## config.mk

```make
export PLATFORM = asap7
export DESIGN_NAME = fixedpoint_wb_buffer_flat
export DESIGN_NICKNAME = d
export VERILOG_FILES = /design/src/rtl/fixedpoint_wb_buffer_if.sv /design/src/rtl/fixedpoint_wb_buffer.sv /design/src/flat_wrapper.sv
export SDC_FILE = /design/constraint.sdc
export NUM_CORES = 1
export LEC_CHECK = 0
export BUFFER_PORTS_ARGS = -buffer_cell BUFx4_ASAP7_75t_R
export CAP_MARGIN = 20
export CELL_PAD_IN_SITES_DETAIL_PLACEMENT = 1
export CELL_PAD_IN_SITES_GLOBAL_PLACEMENT = 2
export CORE_UTILIZATION = 32
export CORNER = BC
export DETAILED_ROUTE_END_ITERATION = 12
export PLACE_DENSITY = 0.8
export SYNTH_ARGS = -nofsm -noshare
export SYNTH_HDL_FRONTEND = slang
export SYNTH_SLANG_ARGS = --single-unit
```

## constraint.sdc

```tcl
# times in ps, capacitances in fF
create_clock -name clk -period 170 [get_ports clk]
set_input_delay 25.5 -clock clk [delete_from_list [all_inputs] [get_ports clk]]
set_output_delay 25.5 -clock clk [all_outputs]
set_load 5 [all_outputs]
```

## src/rtl/fixedpoint_wb_buffer_if.sv

```systemverilog
// Handshake bundle between the Q7.8 ALU, the writeback buffer and the register-file write port.
// The buffer uses the slave modport. The ALU/register-file side uses the master modport.
interface fixedpoint_wb_buffer_if #(
  parameter int DATA_WIDTH     = 16,
  parameter int REG_ADDR_WIDTH = 4
);
  logic                      ex_valid;
  logic                      ex_ready;
  logic [DATA_WIDTH-1:0]     ex_result;
  logic                      ex_n;
  logic                      ex_v;
  logic                      ex_z;
  logic [REG_ADDR_WIDTH-1:0] ex_rd;
  logic                      wb_valid;
  logic                      wb_ready;
  logic [DATA_WIDTH-1:0]     wb_result;
  logic [REG_ADDR_WIDTH-1:0] wb_rd;

  modport master (
    output ex_valid, ex_result, ex_n, ex_v, ex_z, ex_rd, wb_ready,
    input  ex_ready, wb_valid, wb_result, wb_rd
  );

  modport slave (
    input  ex_valid, ex_result, ex_n, ex_v, ex_z, ex_rd, wb_ready,
    output ex_ready, wb_valid, wb_result, wb_rd
  );
endinterface

```

## src/rtl/fixedpoint_wb_buffer.sv

```systemverilog
// Writeback FIFO between the Q7.8 ALU and the register file.
// It also tracks the retired status flags, a sticky overflow bit and a saturating overflow counter.
module fixedpoint_wb_buffer #(
  parameter int DATA_WIDTH     = 16,
  parameter int REG_ADDR_WIDTH = 4,
  parameter int DEPTH          = 2,
  parameter int CNT_WIDTH      = 8,
  localparam int PTR_W         = $clog2(DEPTH),
  localparam int OCC_W         = PTR_W + 1
) (
  input  logic                   clk,
  input  logic                   rst,
  fixedpoint_wb_buffer_if.slave  bus,
  input  logic                   flush,
  input  logic                   clr_sticky,
  output logic [2:0]             flags_nzv,
  output logic                   sticky_v,
  output logic [CNT_WIDTH-1:0]   ovf_count,
  output logic [OCC_W-1:0]       occupancy
);
  logic [DATA_WIDTH-1:0]     result_mem_r [DEPTH];
  logic [REG_ADDR_WIDTH-1:0] rd_mem_r     [DEPTH];
  logic [DEPTH-1:0]          n_mem_r;
  logic [DEPTH-1:0]          v_mem_r;
  logic [DEPTH-1:0]          z_mem_r;

  logic [PTR_W-1:0]     wr_ptr_r;
  logic [PTR_W-1:0]     rd_ptr_r;
  logic [OCC_W-1:0]     occ_r;
  logic [2:0]           flags_r;
  logic                 sticky_r;
  logic [CNT_WIDTH-1:0] cnt_r;

  logic push_s;
  logic pop_s;
  logic retire_s;
  logic head_v_s;

  // The ready signal depends only on registered occupancy, so a pop never frees a slot in the same cycle.
  assign bus.ex_ready = (occ_r < OCC_W'(DEPTH));
  assign bus.wb_valid = (occ_r != {OCC_W{1'b0}});
  assign push_s       = bus.ex_valid & bus.ex_ready;
  assign pop_s        = bus.wb_valid & bus.wb_ready;
  assign retire_s     = pop_s & ~flush;
  assign head_v_s     = v_mem_r[rd_ptr_r];

  assign bus.wb_result = bus.wb_valid ? result_mem_r[rd_ptr_r] : {DATA_WIDTH{1'b0}};
  assign bus.wb_rd     = bus.wb_valid ? rd_mem_r[rd_ptr_r] : {REG_ADDR_WIDTH{1'b0}};

  assign flags_nzv = flags_r;
  assign sticky_v  = sticky_r;
  assign ovf_count = cnt_r;
  assign occupancy = occ_r;

  // Entry storage. Stale contents are never observable because wb_* are gated by wb_valid.
  always_ff @(posedge clk) begin
    if (push_s) begin
      result_mem_r[wr_ptr_r] <= bus.ex_result;
      rd_mem_r[wr_ptr_r]     <= bus.ex_rd;
      n_mem_r[wr_ptr_r]      <= bus.ex_n;
      v_mem_r[wr_ptr_r]      <= bus.ex_v;
      z_mem_r[wr_ptr_r]      <= bus.ex_z;
    end
  end

  // Pointers and occupancy. A flush beats both a push and a pop in the same cycle.
  always_ff @(posedge clk) begin
    if (rst || flush) begin
      wr_ptr_r <= {PTR_W{1'b0}};
      rd_ptr_r <= {PTR_W{1'b0}};
      occ_r    <= {OCC_W{1'b0}};
    end else begin
      if (push_s) wr_ptr_r <= wr_ptr_r + PTR_W'(1);
      if (pop_s)  rd_ptr_r <= rd_ptr_r + PTR_W'(1);
      case ({push_s, pop_s})
        2'b10:   occ_r <= occ_r + OCC_W'(1);
        2'b01:   occ_r <= occ_r - OCC_W'(1);
        default: occ_r <= occ_r;
      endcase
    end
  end

  // Retire-side status. When an overflowing entry retires in the same cycle as clr_sticky, the set takes priority.
  always_ff @(posedge clk) begin
    if (rst) begin
      flags_r  <= 3'b010;
      sticky_r <= 1'b0;
      cnt_r    <= {CNT_WIDTH{1'b0}};
    end else begin
      if (retire_s) begin
        flags_r <= {n_mem_r[rd_ptr_r], z_mem_r[rd_ptr_r], head_v_s};
      end
      if (retire_s && head_v_s) begin
        sticky_r <= 1'b1;
        if (clr_sticky) begin
          cnt_r <= CNT_WIDTH'(1);
        end else if (cnt_r != {CNT_WIDTH{1'b1}}) begin
          cnt_r <= cnt_r + CNT_WIDTH'(1);
        end
      end else if (clr_sticky) begin
        sticky_r <= 1'b0;
        cnt_r    <= {CNT_WIDTH{1'b0}};
      end
    end
  end
endmodule

```

## src/flat_wrapper.sv

```systemverilog
// flat-port wrapper written by rule: the top's interface ports become plain ports
module fixedpoint_wb_buffer_flat 
#(
  parameter int DATA_WIDTH     = 16,
  parameter int REG_ADDR_WIDTH = 4,
  parameter int DEPTH          = 2,
  parameter int CNT_WIDTH      = 8,
  localparam int PTR_W         = $clog2(DEPTH),
  localparam int OCC_W         = PTR_W + 1
)
  (clk, rst, flush, clr_sticky, flags_nzv, sticky_v, ovf_count, occupancy, bus_ex_valid, bus_ex_result, bus_ex_n, bus_ex_v, bus_ex_z, bus_ex_rd, bus_wb_ready, bus_ex_ready, bus_wb_valid, bus_wb_result, bus_wb_rd);
  fixedpoint_wb_buffer_if #(.DATA_WIDTH(DATA_WIDTH), .REG_ADDR_WIDTH(REG_ADDR_WIDTH)) bus_i ();
  input  logic clk;
  input  logic rst;
  input  logic flush;
  input  logic clr_sticky;
  output logic [2:0] flags_nzv;
  output logic sticky_v;
  output logic [CNT_WIDTH-1:0] ovf_count;
  output logic [OCC_W-1:0] occupancy;
  input wire logic [$bits(bus_i.ex_valid)-1:0] bus_ex_valid;
  input wire logic [$bits(bus_i.ex_result)-1:0] bus_ex_result;
  input wire logic [$bits(bus_i.ex_n)-1:0] bus_ex_n;
  input wire logic [$bits(bus_i.ex_v)-1:0] bus_ex_v;
  input wire logic [$bits(bus_i.ex_z)-1:0] bus_ex_z;
  input wire logic [$bits(bus_i.ex_rd)-1:0] bus_ex_rd;
  input wire logic [$bits(bus_i.wb_ready)-1:0] bus_wb_ready;
  output wire logic [$bits(bus_i.ex_ready)-1:0] bus_ex_ready;
  output wire logic [$bits(bus_i.wb_valid)-1:0] bus_wb_valid;
  output wire logic [$bits(bus_i.wb_result)-1:0] bus_wb_result;
  output wire logic [$bits(bus_i.wb_rd)-1:0] bus_wb_rd;
  assign bus_i.ex_valid = bus_ex_valid;
  assign bus_i.ex_result = bus_ex_result;
  assign bus_i.ex_n = bus_ex_n;
  assign bus_i.ex_v = bus_ex_v;
  assign bus_i.ex_z = bus_ex_z;
  assign bus_i.ex_rd = bus_ex_rd;
  assign bus_i.wb_ready = bus_wb_ready;
  assign bus_ex_ready = bus_i.ex_ready;
  assign bus_wb_valid = bus_i.wb_valid;
  assign bus_wb_result = bus_i.wb_result;
  assign bus_wb_rd = bus_i.wb_rd;
  fixedpoint_wb_buffer #(.DATA_WIDTH(DATA_WIDTH), .REG_ADDR_WIDTH(REG_ADDR_WIDTH), .DEPTH(DEPTH), .CNT_WIDTH(CNT_WIDTH)) u_core (.clk(clk), .rst(rst), .bus(bus_i), .flush(flush), .clr_sticky(clr_sticky), .flags_nzv(flags_nzv), .sticky_v(sticky_v), .ovf_count(ovf_count), .occupancy(occupancy));
endmodule
```

==> qor.txt, run 1 <==
CTS tree - built
post-synthesis adder-cell area fraction - 0%
CTS Sinks - 63
WHS - 8.10 ps
commonest non-fill, non-tap cell in the layout - DFFHQNx1
violations in the final reports - negative setup slack
fin nets - 475
worst hold-check path type - in2reg
RSZ-0062 raised after global routing - true
CP startpoint kind - flip-flop
max_cap viols - 0
largest net degree at the start of global routing - 27
critical path buffer and inverter count - 2
crit path max-delay cell type - DFFHQNx1
antenna viol nets, final - 0
GRT Resource Usage Total - 6.43%
Fin. Hold Viols - 0
largest family of logic cells by synthesized area - simple AND/OR/NAND/NOR gates
Worst Tran Pin Value - 66.2 ps
vias in the first global route - 3309
Syn Inst Count - 341
Finished Core Util - 44.4%
H-tree levels - 3
PortBufs - 64
Vias - 3222
Clock Path Buffers - 2
Yosys warning total - 1
I/O pins - 65
post-synthesis simple-gate area fraction - 25.7%
Critical Path Fanout Max - 24
status - finished with violations
Congestion Overflow GR - 0
Worst path top cell family by delay - flip-flops
Initial DRC Count - 67
Num CTS Buffers - 9
Relative slew margins - 79.3%
VDD IR max - 5.47 mV
Gate power share - 21.1%
CP Data Arrival Time - 178 ps
leakage - 38.7 nW
worst skew pair latency - 47 ps
final WL - 902 um
worst-path cell chain - BUFx6f, NAND2x1, OA211x2, BUFx6f
die span in x - 13.5 um
library cells used by synthesis - 24
pwr dens - 26000 nW/um2
Slew Limit Fails - 0
Final Cell Area - 57.6 um2
Clk pin slew, worst setup/hold paths - 16 ps
Period minus WS final - 203 ps
FP Rows - 42
wire length per cell - 1.69 um
CP dominant cell by count - BUFx6f
Int Power - 1.08 mW
Yosys reg bits - 63
Worst Path Class, Setup - reg2out
first-pass GRT wire length - 1.49 mm
critical path's largest stage delay - 45 ps
Setup crit end kind - output port
Die H - 13.5 um
Final setup viols - 22
Mapped Area - 42.3 um2
share of layout cells above drive strength 1 - 39.0%
Clock Skews - 2.61 ps
post-synthesis compound-gate area fraction - 21.9%
most frequent cells in the layout - DFFHQNx1, NOR2x1, BUFx4, AO21x1, INVx1
core area - 130 um2
FMAX - 4.93 GHz
Placed Area - 52.4 um2
Starting Density - 32.6%
DR vias/cell - 6.02
DRC viols - 0
Setup WS post-layout - -33.0 ps
register area share after synthesis - 43.4%
TritonRoute pass-1 iters - 4
largest area contributor in the netlist - DFFHQNx1
Psw - 416 uW
Sw Ratio - 27.8%
die area - 182 um2
area delta synth->final - 36.1%
Clk Tree Root Cell - BUFx4
Inst Count DP - 490
Clk pwr share - 29.6%
Non-Filler Instances - 535
RePlAce Congestion - 0.531
sequential share of power - 49.3%
Mean Syn Cell Area - 0.124 um2
Synth area leaders - DFFHQNx1, NOR2x1, AO21x1
post-synth top area share - 43.4%
number of diodes - 0
Tcrit/Tclk final - 119%
worst path required time - 145 ps
dpl hpwl - 637 um
Mapped Nets - 370
XOR/XNOR Fraction of Synth Area - 0%
worst paths after layout:
path,start,end,slack [ps],depth (start not counted)
max,flip-flop,bus_wb_rd[0],-33,4
min,clr_sticky,u_core.sticky_v$_SDFFE_PP0P_,8,3
max reg2reg,u_core.ovf_count[1]$_SDFFE_PP0P_,u_core.ovf_count[4]$_SDFFE_PP0P_,-3,4
min reg2reg,u_core.ovf_count[7]$_SDFFE_PP0P_,u_core.ovf_count[7]$_SDFFE_PP0P_,40,1
power groups by stage:
stage	logic [mW]	registers (mW)	clock network, mW
after detailed placement	0.291	0.756	0
after global placement	0.288	0.755	0
after floorplan	0.227	0.752	0
after global routing	0.333	0.742	0.467
after CTS	0.318	0.738	0.449
final	0.316	0.737	0.442
state kept, by name, indices dropped and copies added, names as in the netlist, named ones only:
signal	flops
u_core.n_mem_r	2
u_core.z_mem_r	2
u_core.flags_nzv	3
u_core.wr_ptr_r	1
u_core.v_mem_r	2
u_core.occupancy	2
u_core.result_mem_r	32
u_core.rd_mem_r	8
u_core.ovf_count	8
u_core.rd_ptr_r	1
u_core.sticky_v	1
cells in the mapped netlist (all sizes together):
cell type,number
OR3,8
AND3,9
OR4,6
AND2,4
AND4,5
AO22,1
BUF,22
AO21,49
INV,46
NOR2,54
OAI21,1
AO221,1
OR5,3
AOI221,1
AOI21,9
OR2,4
OA21,2
AOI211,2
NAND2,25
OA211,24
DFFHQN,63
NOR3,2
routing by layer:
layer  up-vias  global-route usage [%]  wire [um]
M3         117                    12.6        434
M7           -                       0          0
M4          39                    3.11         70
M2        1727                    13.4        365
M5           0                    2.33         32
M6           0                       0          0
M1        1339                       -          -
cell families after synthesis:
family                 Yosys count
and+or+nand+nor                120
DFF                             63
AOI/OAI and AO/OA               90
buffers and inverters           68
worst register-to-register path: cells and delay by family, from the launching register on:
kind | cells | stage delay, ps
AND/OR/NAND/NOR | 3 | 104
flip-flops | 1 | 45
AO/OA/AOI/OAI | 1 | 11
through the flow:
step | setup slack [ps] | power, mW | setup TNS [ps]
detailed placement | 1.12 | 1.05 | 0
floorplan | -17.4 | 0.979 | -107
finish | -33.0 | 1.50 | -613
CTS | -33.2 | 1.50 | -637
global placement | 3.78 | 1.04 | 0
global route | -38.7 | 1.54 | -759
area by class of cell:
class                           instances  area, um2
Timing Repair Buffer                  116       12.3
Inverter                               46       2.10
Clock inverter                          4      0.321
Multi-Input combinational cell        210       20.6
Fill cell                             865       72.2
Tap cell                               84       2.45
Sequential cell                        63       18.4
Clock buffer                           12       1.46
repair_timing:
action,CTS,global route
endpoints found under the hold margin,49,0
endpoints found under the setup margin,22,50
pin swaps,2,3
gates resized for setup,55,5
hold buffers,24,0
setup buffers,2,2
cloned,2,0
Power figures use the tool's default switching activity.
==> inputs of run 2 (changes only) <==
--- a/config.mk
+++ b/config.mk
@@ -12,7 +12,7 @@
 export CORE_UTILIZATION = 32
 export CORNER = BC
 export DETAILED_ROUTE_END_ITERATION = 12
-export PLACE_DENSITY = 0.8
+export PLACE_DENSITY_LB_ADDON = 0.05
 export SYNTH_ARGS = -nofsm -noshare
 export SYNTH_HDL_FRONTEND = slang
 export SYNTH_SLANG_ARGS = --single-unit
==> qor.txt, run 2 (same netlist as run 1, synthesis figures left out) <==
Psw - 392 uW (-5.8%)
Sw Ratio - 27.1% (-0.66 points)
share of layout cells above drive strength 1 - 39.5% (+0.45 points)
Setup WS post-layout - -31.4 ps (+1.67 ps)
wire length per cell - 1.68 um (-0.38%)
Congestion Overflow GR - 0 (unchanged)
RePlAce Congestion - 0.511 (-3.7%)
CTS Sinks - 63 (unchanged)
pwr dens - 25000 nW/um2 (-3.9%)
leakage - 38.9 nW (+0.46%)
Num CTS Buffers - 9 (unchanged)
number of diodes - 0 (unchanged)
PortBufs - 64 (unchanged)
Gate power share - 22.3% (+1.2 points)
H-tree levels - 3 (unchanged)
worst path required time - 145 ps (about the same)
GRT Resource Usage Total - 6.59% (+0.16 points)
Clock Path Buffers - 2 (unchanged)
Starting Density - 32.6% (unchanged)
Place WS - -5.68 ps (-6.80 ps)
Setup crit end kind - output port
commonest non-fill, non-tap cell in the layout - DFFHQNx1
reg-to-reg slack, setup - 2 ps (+4 ps)
Critical Path Fanout Max - 7 (-71%)
DR vias/cell - 5.93 (-1.6%)
Clock Skews - 2.03 ps (-0.575 ps)
fin nets - 480 (+1.1%)
final WL - 907 um (+0.55%)
core area - 130 um2 (unchanged)
Worst Tran Pin Value - 54.4 ps (-11.8 ps)
die span in x - 13.5 um (unchanged)
max_cap viols - 0 (unchanged)
M2 wire length - 410 um (+12%)
Tcrit/Tclk final - 118% (-0.98 points)
WL M4 - 50 um (-29%)
FMAX - 4.97 GHz (+0.83%)
Clk pin slew, worst setup/hold paths - 15 ps (-2 ps)
Top reg by flops - u_core.result_mem_r
Vias - 3201 (-0.65%)
DRC viols - 0 (unchanged)
Int Power - 1.05 mW (-2.6%)
worst skew pair latency - 45 ps (about the same)
Clk Tree Root Cell - BUFx4
Final setup viols - 21 (-4.5%)
Final Cell Area - 57.9 um2 (+0.46%)
dpl hpwl - 645 um (+1.3%)
RSZ-0062 raised after global routing - true
Placed Area - 52.5 um2 (+0.33%)
Relative slew margins - 83.0% (+3.7 points)
status - finished with violations
first-pass GRT wire length - 1.50 mm (+0.87%)
largest net degree at the start of global routing - 25 (-7.4%)
Period minus WS final - 201 ps (-1.67 ps)
Die H - 13.5 um (unchanged)
most frequent cells in the layout - DFFHQNx1, NOR2x1, BUFx4, AO21x1, INVx1
sequential share of power - 51.1% (+1.8 points)
area delta synth->final - 36.7%
FP Rows - 42 (unchanged)
Worst Path Class, Setup - reg2out
antenna viol nets, final - 0 (unchanged)
Initial DRC Count - 52 (-22%)
filler cell count - 864 (-0.12%)
TritonRoute pass-1 iters - 2 (-2)
Fin. Hold Viols - 0 (unchanged)
CP startpoint kind - flip-flop
VDD IR max - 5.42 mV (-0.94%)
vias in the first global route - 3314 (+0.15%)
CP Data Arrival Time - 176 ps (-2 ps)
WL M3 - 401 um (-7.6%)
die area - 182 um2 (unchanged)
CTS tree - built
I/O pins - 65 (unchanged)
violations in the final reports - negative setup slack
Slew Limit Fails - 0 (unchanged)
worst hold-check path type - in2reg
Clk pwr share - 26.6% (-3.0 points)
max FFs per register - 32 (unchanged)
run 2: final cells by class:
type	count	area, um2	area share (%)
sequential	63	18.4	31.8
inverter	46	2.10	3.63
clock buffer	16	1.52	2.62
timing repair buffer	121	12.8	22.2
tap	84	2.45	4.23
multi-input combinational	210	20.5	35.5
run 2: per-stage QoR:
| stage | TNS, ps | power [mW] | util [%] | instances | hold WS, ps |
|---|---|---|---|---|---|
| after floorplan | -107 | 0.979 | - | 341 | 29.1 |
| after global placement | -6.07 | 1.05 | 40.5 | 492 | 39.9 |
| after detailed placement | -16.4 | 1.05 | 40.5 | 492 | 39.7 |
| after CTS | -628 | 1.46 | 44.6 | 540 | 6.53 |
| after global routing | -746 | 1.49 | 44.6 | 540 | 5.70 |
| final | -589 | 1.44 | 44.6 | 540 | 7.61 |
run 2: worst paths after layout:
| path | start | to | depth (start not counted) |
|---|---|---|---|
| worst max-delay path | u_core.occupancy[0]$_SDFFE_PP0P_ | bus_wb_result[3] | 5 |
| worst min-delay path | bus_ex_valid | u_core.wr_ptr_r$_SDFFE_PP0P_ | 3 |
| worst max register to register | u_core.occupancy[1]$_SDFFE_PP0P_ | u_core.ovf_count[7]$_SDFFE_PP0P_ | 6 |
| worst min register to register | u_core.ovf_count[7]$_SDFFE_PP0P_ | u_core.ovf_count[7]$_SDFFE_PP0P_ | 1 |
run 2: repair_timing:
action,CTS,global route
hold buffers,24,0
gates resized for setup,62,3
endpoints found under the hold margin,49,0
pin swaps,7,3
setup endpoints to repair,25,33
cloned,2,0
setup buffers,6,1
run 2: metal layers:
| layer | vias to the layer above | GRT usage (%) | share of wire [%] |
|---|---|---|---|
| M1 | 1349 | - | - |
| M4 | 44 | 2.63 | 5.5 |
| M3 | 102 | 12.0 | 44 |
| M5 | 0 | 3.09 | 4.9 |
| M6 | 0 | 0 | 0 |
| M7 | - | 0 | 0 |
| M2 | 1706 | 14.8 | 45 |
run 2: worst max-delay path: stages, from the launching register on:
cell      delay [ps]
DFFHQNx1          42
AND2x4            19
INVx5              8
BUFx6f            15
OA211x2           28
BUFx6f            15
run 2: power by group through the flow:
stage	logic, mW	registers, mW	clock network [mW]
global placement	0.294	0.755	0
finish	0.322	0.738	0.384
CTS	0.326	0.739	0.391
floorplan	0.227	0.752	0
detailed placement	0.295	0.756	0
global route	0.339	0.743	0.412
==> inputs of run 3 (changes only) <==
--- a/config.mk
+++ b/config.mk
@@ -9,7 +9,7 @@
 export CAP_MARGIN = 20
 export CELL_PAD_IN_SITES_DETAIL_PLACEMENT = 1
 export CELL_PAD_IN_SITES_GLOBAL_PLACEMENT = 2
-export CORE_UTILIZATION = 32
+export CORE_UTILIZATION = 35
 export CORNER = BC
 export DETAILED_ROUTE_END_ITERATION = 12
 export PLACE_DENSITY_LB_ADDON = 0.05
==> constraint.sdc (replaced) <==
# times in ps, capacitances in fF
create_clock -name clk -period 190 [get_ports clk]
set_input_delay 28.5 -clock clk [delete_from_list [all_inputs] [get_ports clk]]
set_output_delay 28.5 -clock clk [all_outputs]
set_load 5 [all_outputs]
==> qor.txt, run 3 (same netlist as run 1, synthesis figures left out) <==
status - finished with violations
violations in the final reports - negative setup slack
Sw Ratio - 27.1% (-0.040 points)
Clk Tree Root Cell - BUFx4
Slew Limit Fails - 0 (unchanged)
pwr dens - 23800 nW/um2 (-4.6%)
antenna viol nets, final - 0 (unchanged)
VDD IR max - 13.0 mV (+140%)
core area - 118 um2 (-8.8%)
DRC viols - 0 (unchanged)
I/O pins - 65 (unchanged)
Clock Path Buffers - 2 (unchanged)
share of layout cells above drive strength 1 - 36.2% (-3.3 points)
number of cells on the worst hold path - 3 (unchanged)
sequential share of power - 49.3% (-1.8 points)
fin nets - 467 (-2.7%)
wire length per cell - 1.72 um (+2.5%)
RePlAce Congestion - 0.530 (+3.8%)
Clock Skews - 2.42 ps (+0.387 ps)
CP Data Arrival Time - 176 ps (about the same)
Congestion Overflow GR - 0 (unchanged)
Initial DRC Count - 64 (+23%)
Period minus WS final - 205 ps
Tcrit/Tclk final - 108%
Top reg by flops - u_core.result_mem_r
dpl hpwl - 600 um (-6.9%)
Starting Density - 35.8% (+3.1 points)
max_cap viols - 0 (unchanged)
die span in x - 13.0 um (-3.7%)
RSZ-0062 raised after global routing - true
Relative slew margins - 75.9% (-7.1 points)
FMAX - 4.88 GHz
Clk pin slew, worst setup/hold paths - 15 ps (about the same)
R2R depth - 6 (unchanged)
H-tree levels - 3 (unchanged)
Worst Tran Pin Value - 77.2 ps (+22.8 ps)
Int Power - 978 uW (-7.1%)
GRT Resource Usage Total - 7.03% (+0.45 points)
number of diodes - 0 (unchanged)
FP Rows - 40 (-4.8%)
die area - 169 um2 (-7.3%)
Fin. Hold Viols - 0 (unchanged)
Num CTS Buffers - 9 (unchanged)
Worst Path Class, Setup - reg2out
aggregate negative setup slack - -278 ps (+312 ps)
Non-Filler Instances - 522 (-3.3%)
largest net degree at the start of global routing - 41 (+64%)
vias in the first global route - 3240 (-2.2%)
PortBufs - 64 (unchanged)
DR vias/cell - 5.99 (+0.99%)
WHS - 10.3 ps (+2.74 ps)
CTS tree - built
Psw - 363 uW (-7.3%)
Setup crit end kind - output port
Setup WS post-layout - -14.9 ps (+16.4 ps)
most frequent cells in the layout - DFFHQNx1, NOR2x1, BUFx4, AO21x1, INVx1
Critical Path Fanout Max - 5 (-2)
Finished Core Util - 47.6% (+3.0 points)
first-pass GRT wire length - 1.49 mm (-0.67%)
worst hold-check path type - in2reg
leakage - 37.0 nW (-4.9%)
area delta synth->final - 33.1%
CTS Sinks - 63 (unchanged)
Final setup viols - 20 (-4.8%)
Vias - 3125 (-2.4%)
max FFs per register - 32 (unchanged)
Gate power share - 21.0% (-1.3 points)
CP startpoint kind - flip-flop
final WL - 899 um (-0.88%)
Inst Count DP - 478 (-2.8%)
Die H - 13.0 um (-3.7%)
worst path required time - 162 ps (+17 ps)
commonest non-fill, non-tap cell in the layout - DFFHQNx1
Clk pwr share - 29.8% (+3.2 points)
worst skew pair latency - 46 ps (about the same)
TritonRoute pass-1 iters - 4 (+2)
-- run 3: cell count changes in the layout (fill, tap and decap cells not counted), sizes merged --
cell,change
BUF,-16
INV,+2
-- run 3: worst max-delay path, stage by stage, from the launching register on --
cell      delay [ps]
DFFHQNx2          43
AND2x4            19
INVx5              8
BUFx6f            15
OA211x2           28
BUFx6f            15
-- run 3: power by group through the flow --
stage	clock network [mW]	registers [mW]	logic, mW
CTS	0.407	0.661	0.283
global placement	0	0.677	0.254
floorplan	0	0.673	0.199
detailed placement	0	0.677	0.255
finish	0.399	0.661	0.281
global route	0.422	0.666	0.296
-- run 3: routing by layer --
metal | wire length (um) | vias up | global-route usage, %
M5 | 36 | 0 | 2.42
M4 | 60 | 47 | 3.73
M3 | 427 | 112 | 13.5
M6 | 0 | 0 | 0
M2 | 374 | 1644 | 15.0
M1 | - | 1322 | -
M7 | 0 | - | 0
-- run 3: through the flow --
stage / setup WS (ps) / total power, mW / instance area, um2
floorplan: 0.628 / 0.872 / 42.5
global placement: 15.4 / 0.931 / 51.1
detailed placement: 16.1 / 0.932 / 51.1
CTS: -15.7 / 1.35 / 56.3
global route: -21.2 / 1.38 / 56.3
finish: -14.9 / 1.34 / 56.3
-- run 3: what timing repair did --
item                                   CTS  global route
setup endpoints to repair               21            21
resized for setup                       60             0
pin swaps                                0             1
endpoints found under the hold margin   46             0
hold buffers                            24             0
gates cloned                             3             0
setup buffers                            2             0
-- run 3: final cells by class --
type	instances	area (um2)
sequential	63	18.4
multi-input combinational	210	20.3
timing repair buffer	108	11.5
tap	80	2.33
inverter	46	2.07
clock inverter	2	0.146
clock buffer	13	1.62
fill	814	62.1
-- run 3: final timing paths --
kind | endpoint | slack (ps) | startpoint
setup / recovery | bus_wb_rd[2] | -15 | u_core.occupancy[1]$_SDFFE_PP0P_
hold reg to reg | u_core.ovf_count[7]$_SDFFE_PP0P_ | 39 | u_core.ovf_count[7]$_SDFFE_PP0P_
hold / removal | u_core.wr_ptr_r$_SDFFE_PP0P_ | 10 | bus_ex_valid
setup reg to reg | u_core.ovf_count[0]$_SDFFE_PP0P_ | 13 | u_core.occupancy[1]$_SDFFE_PP0P_
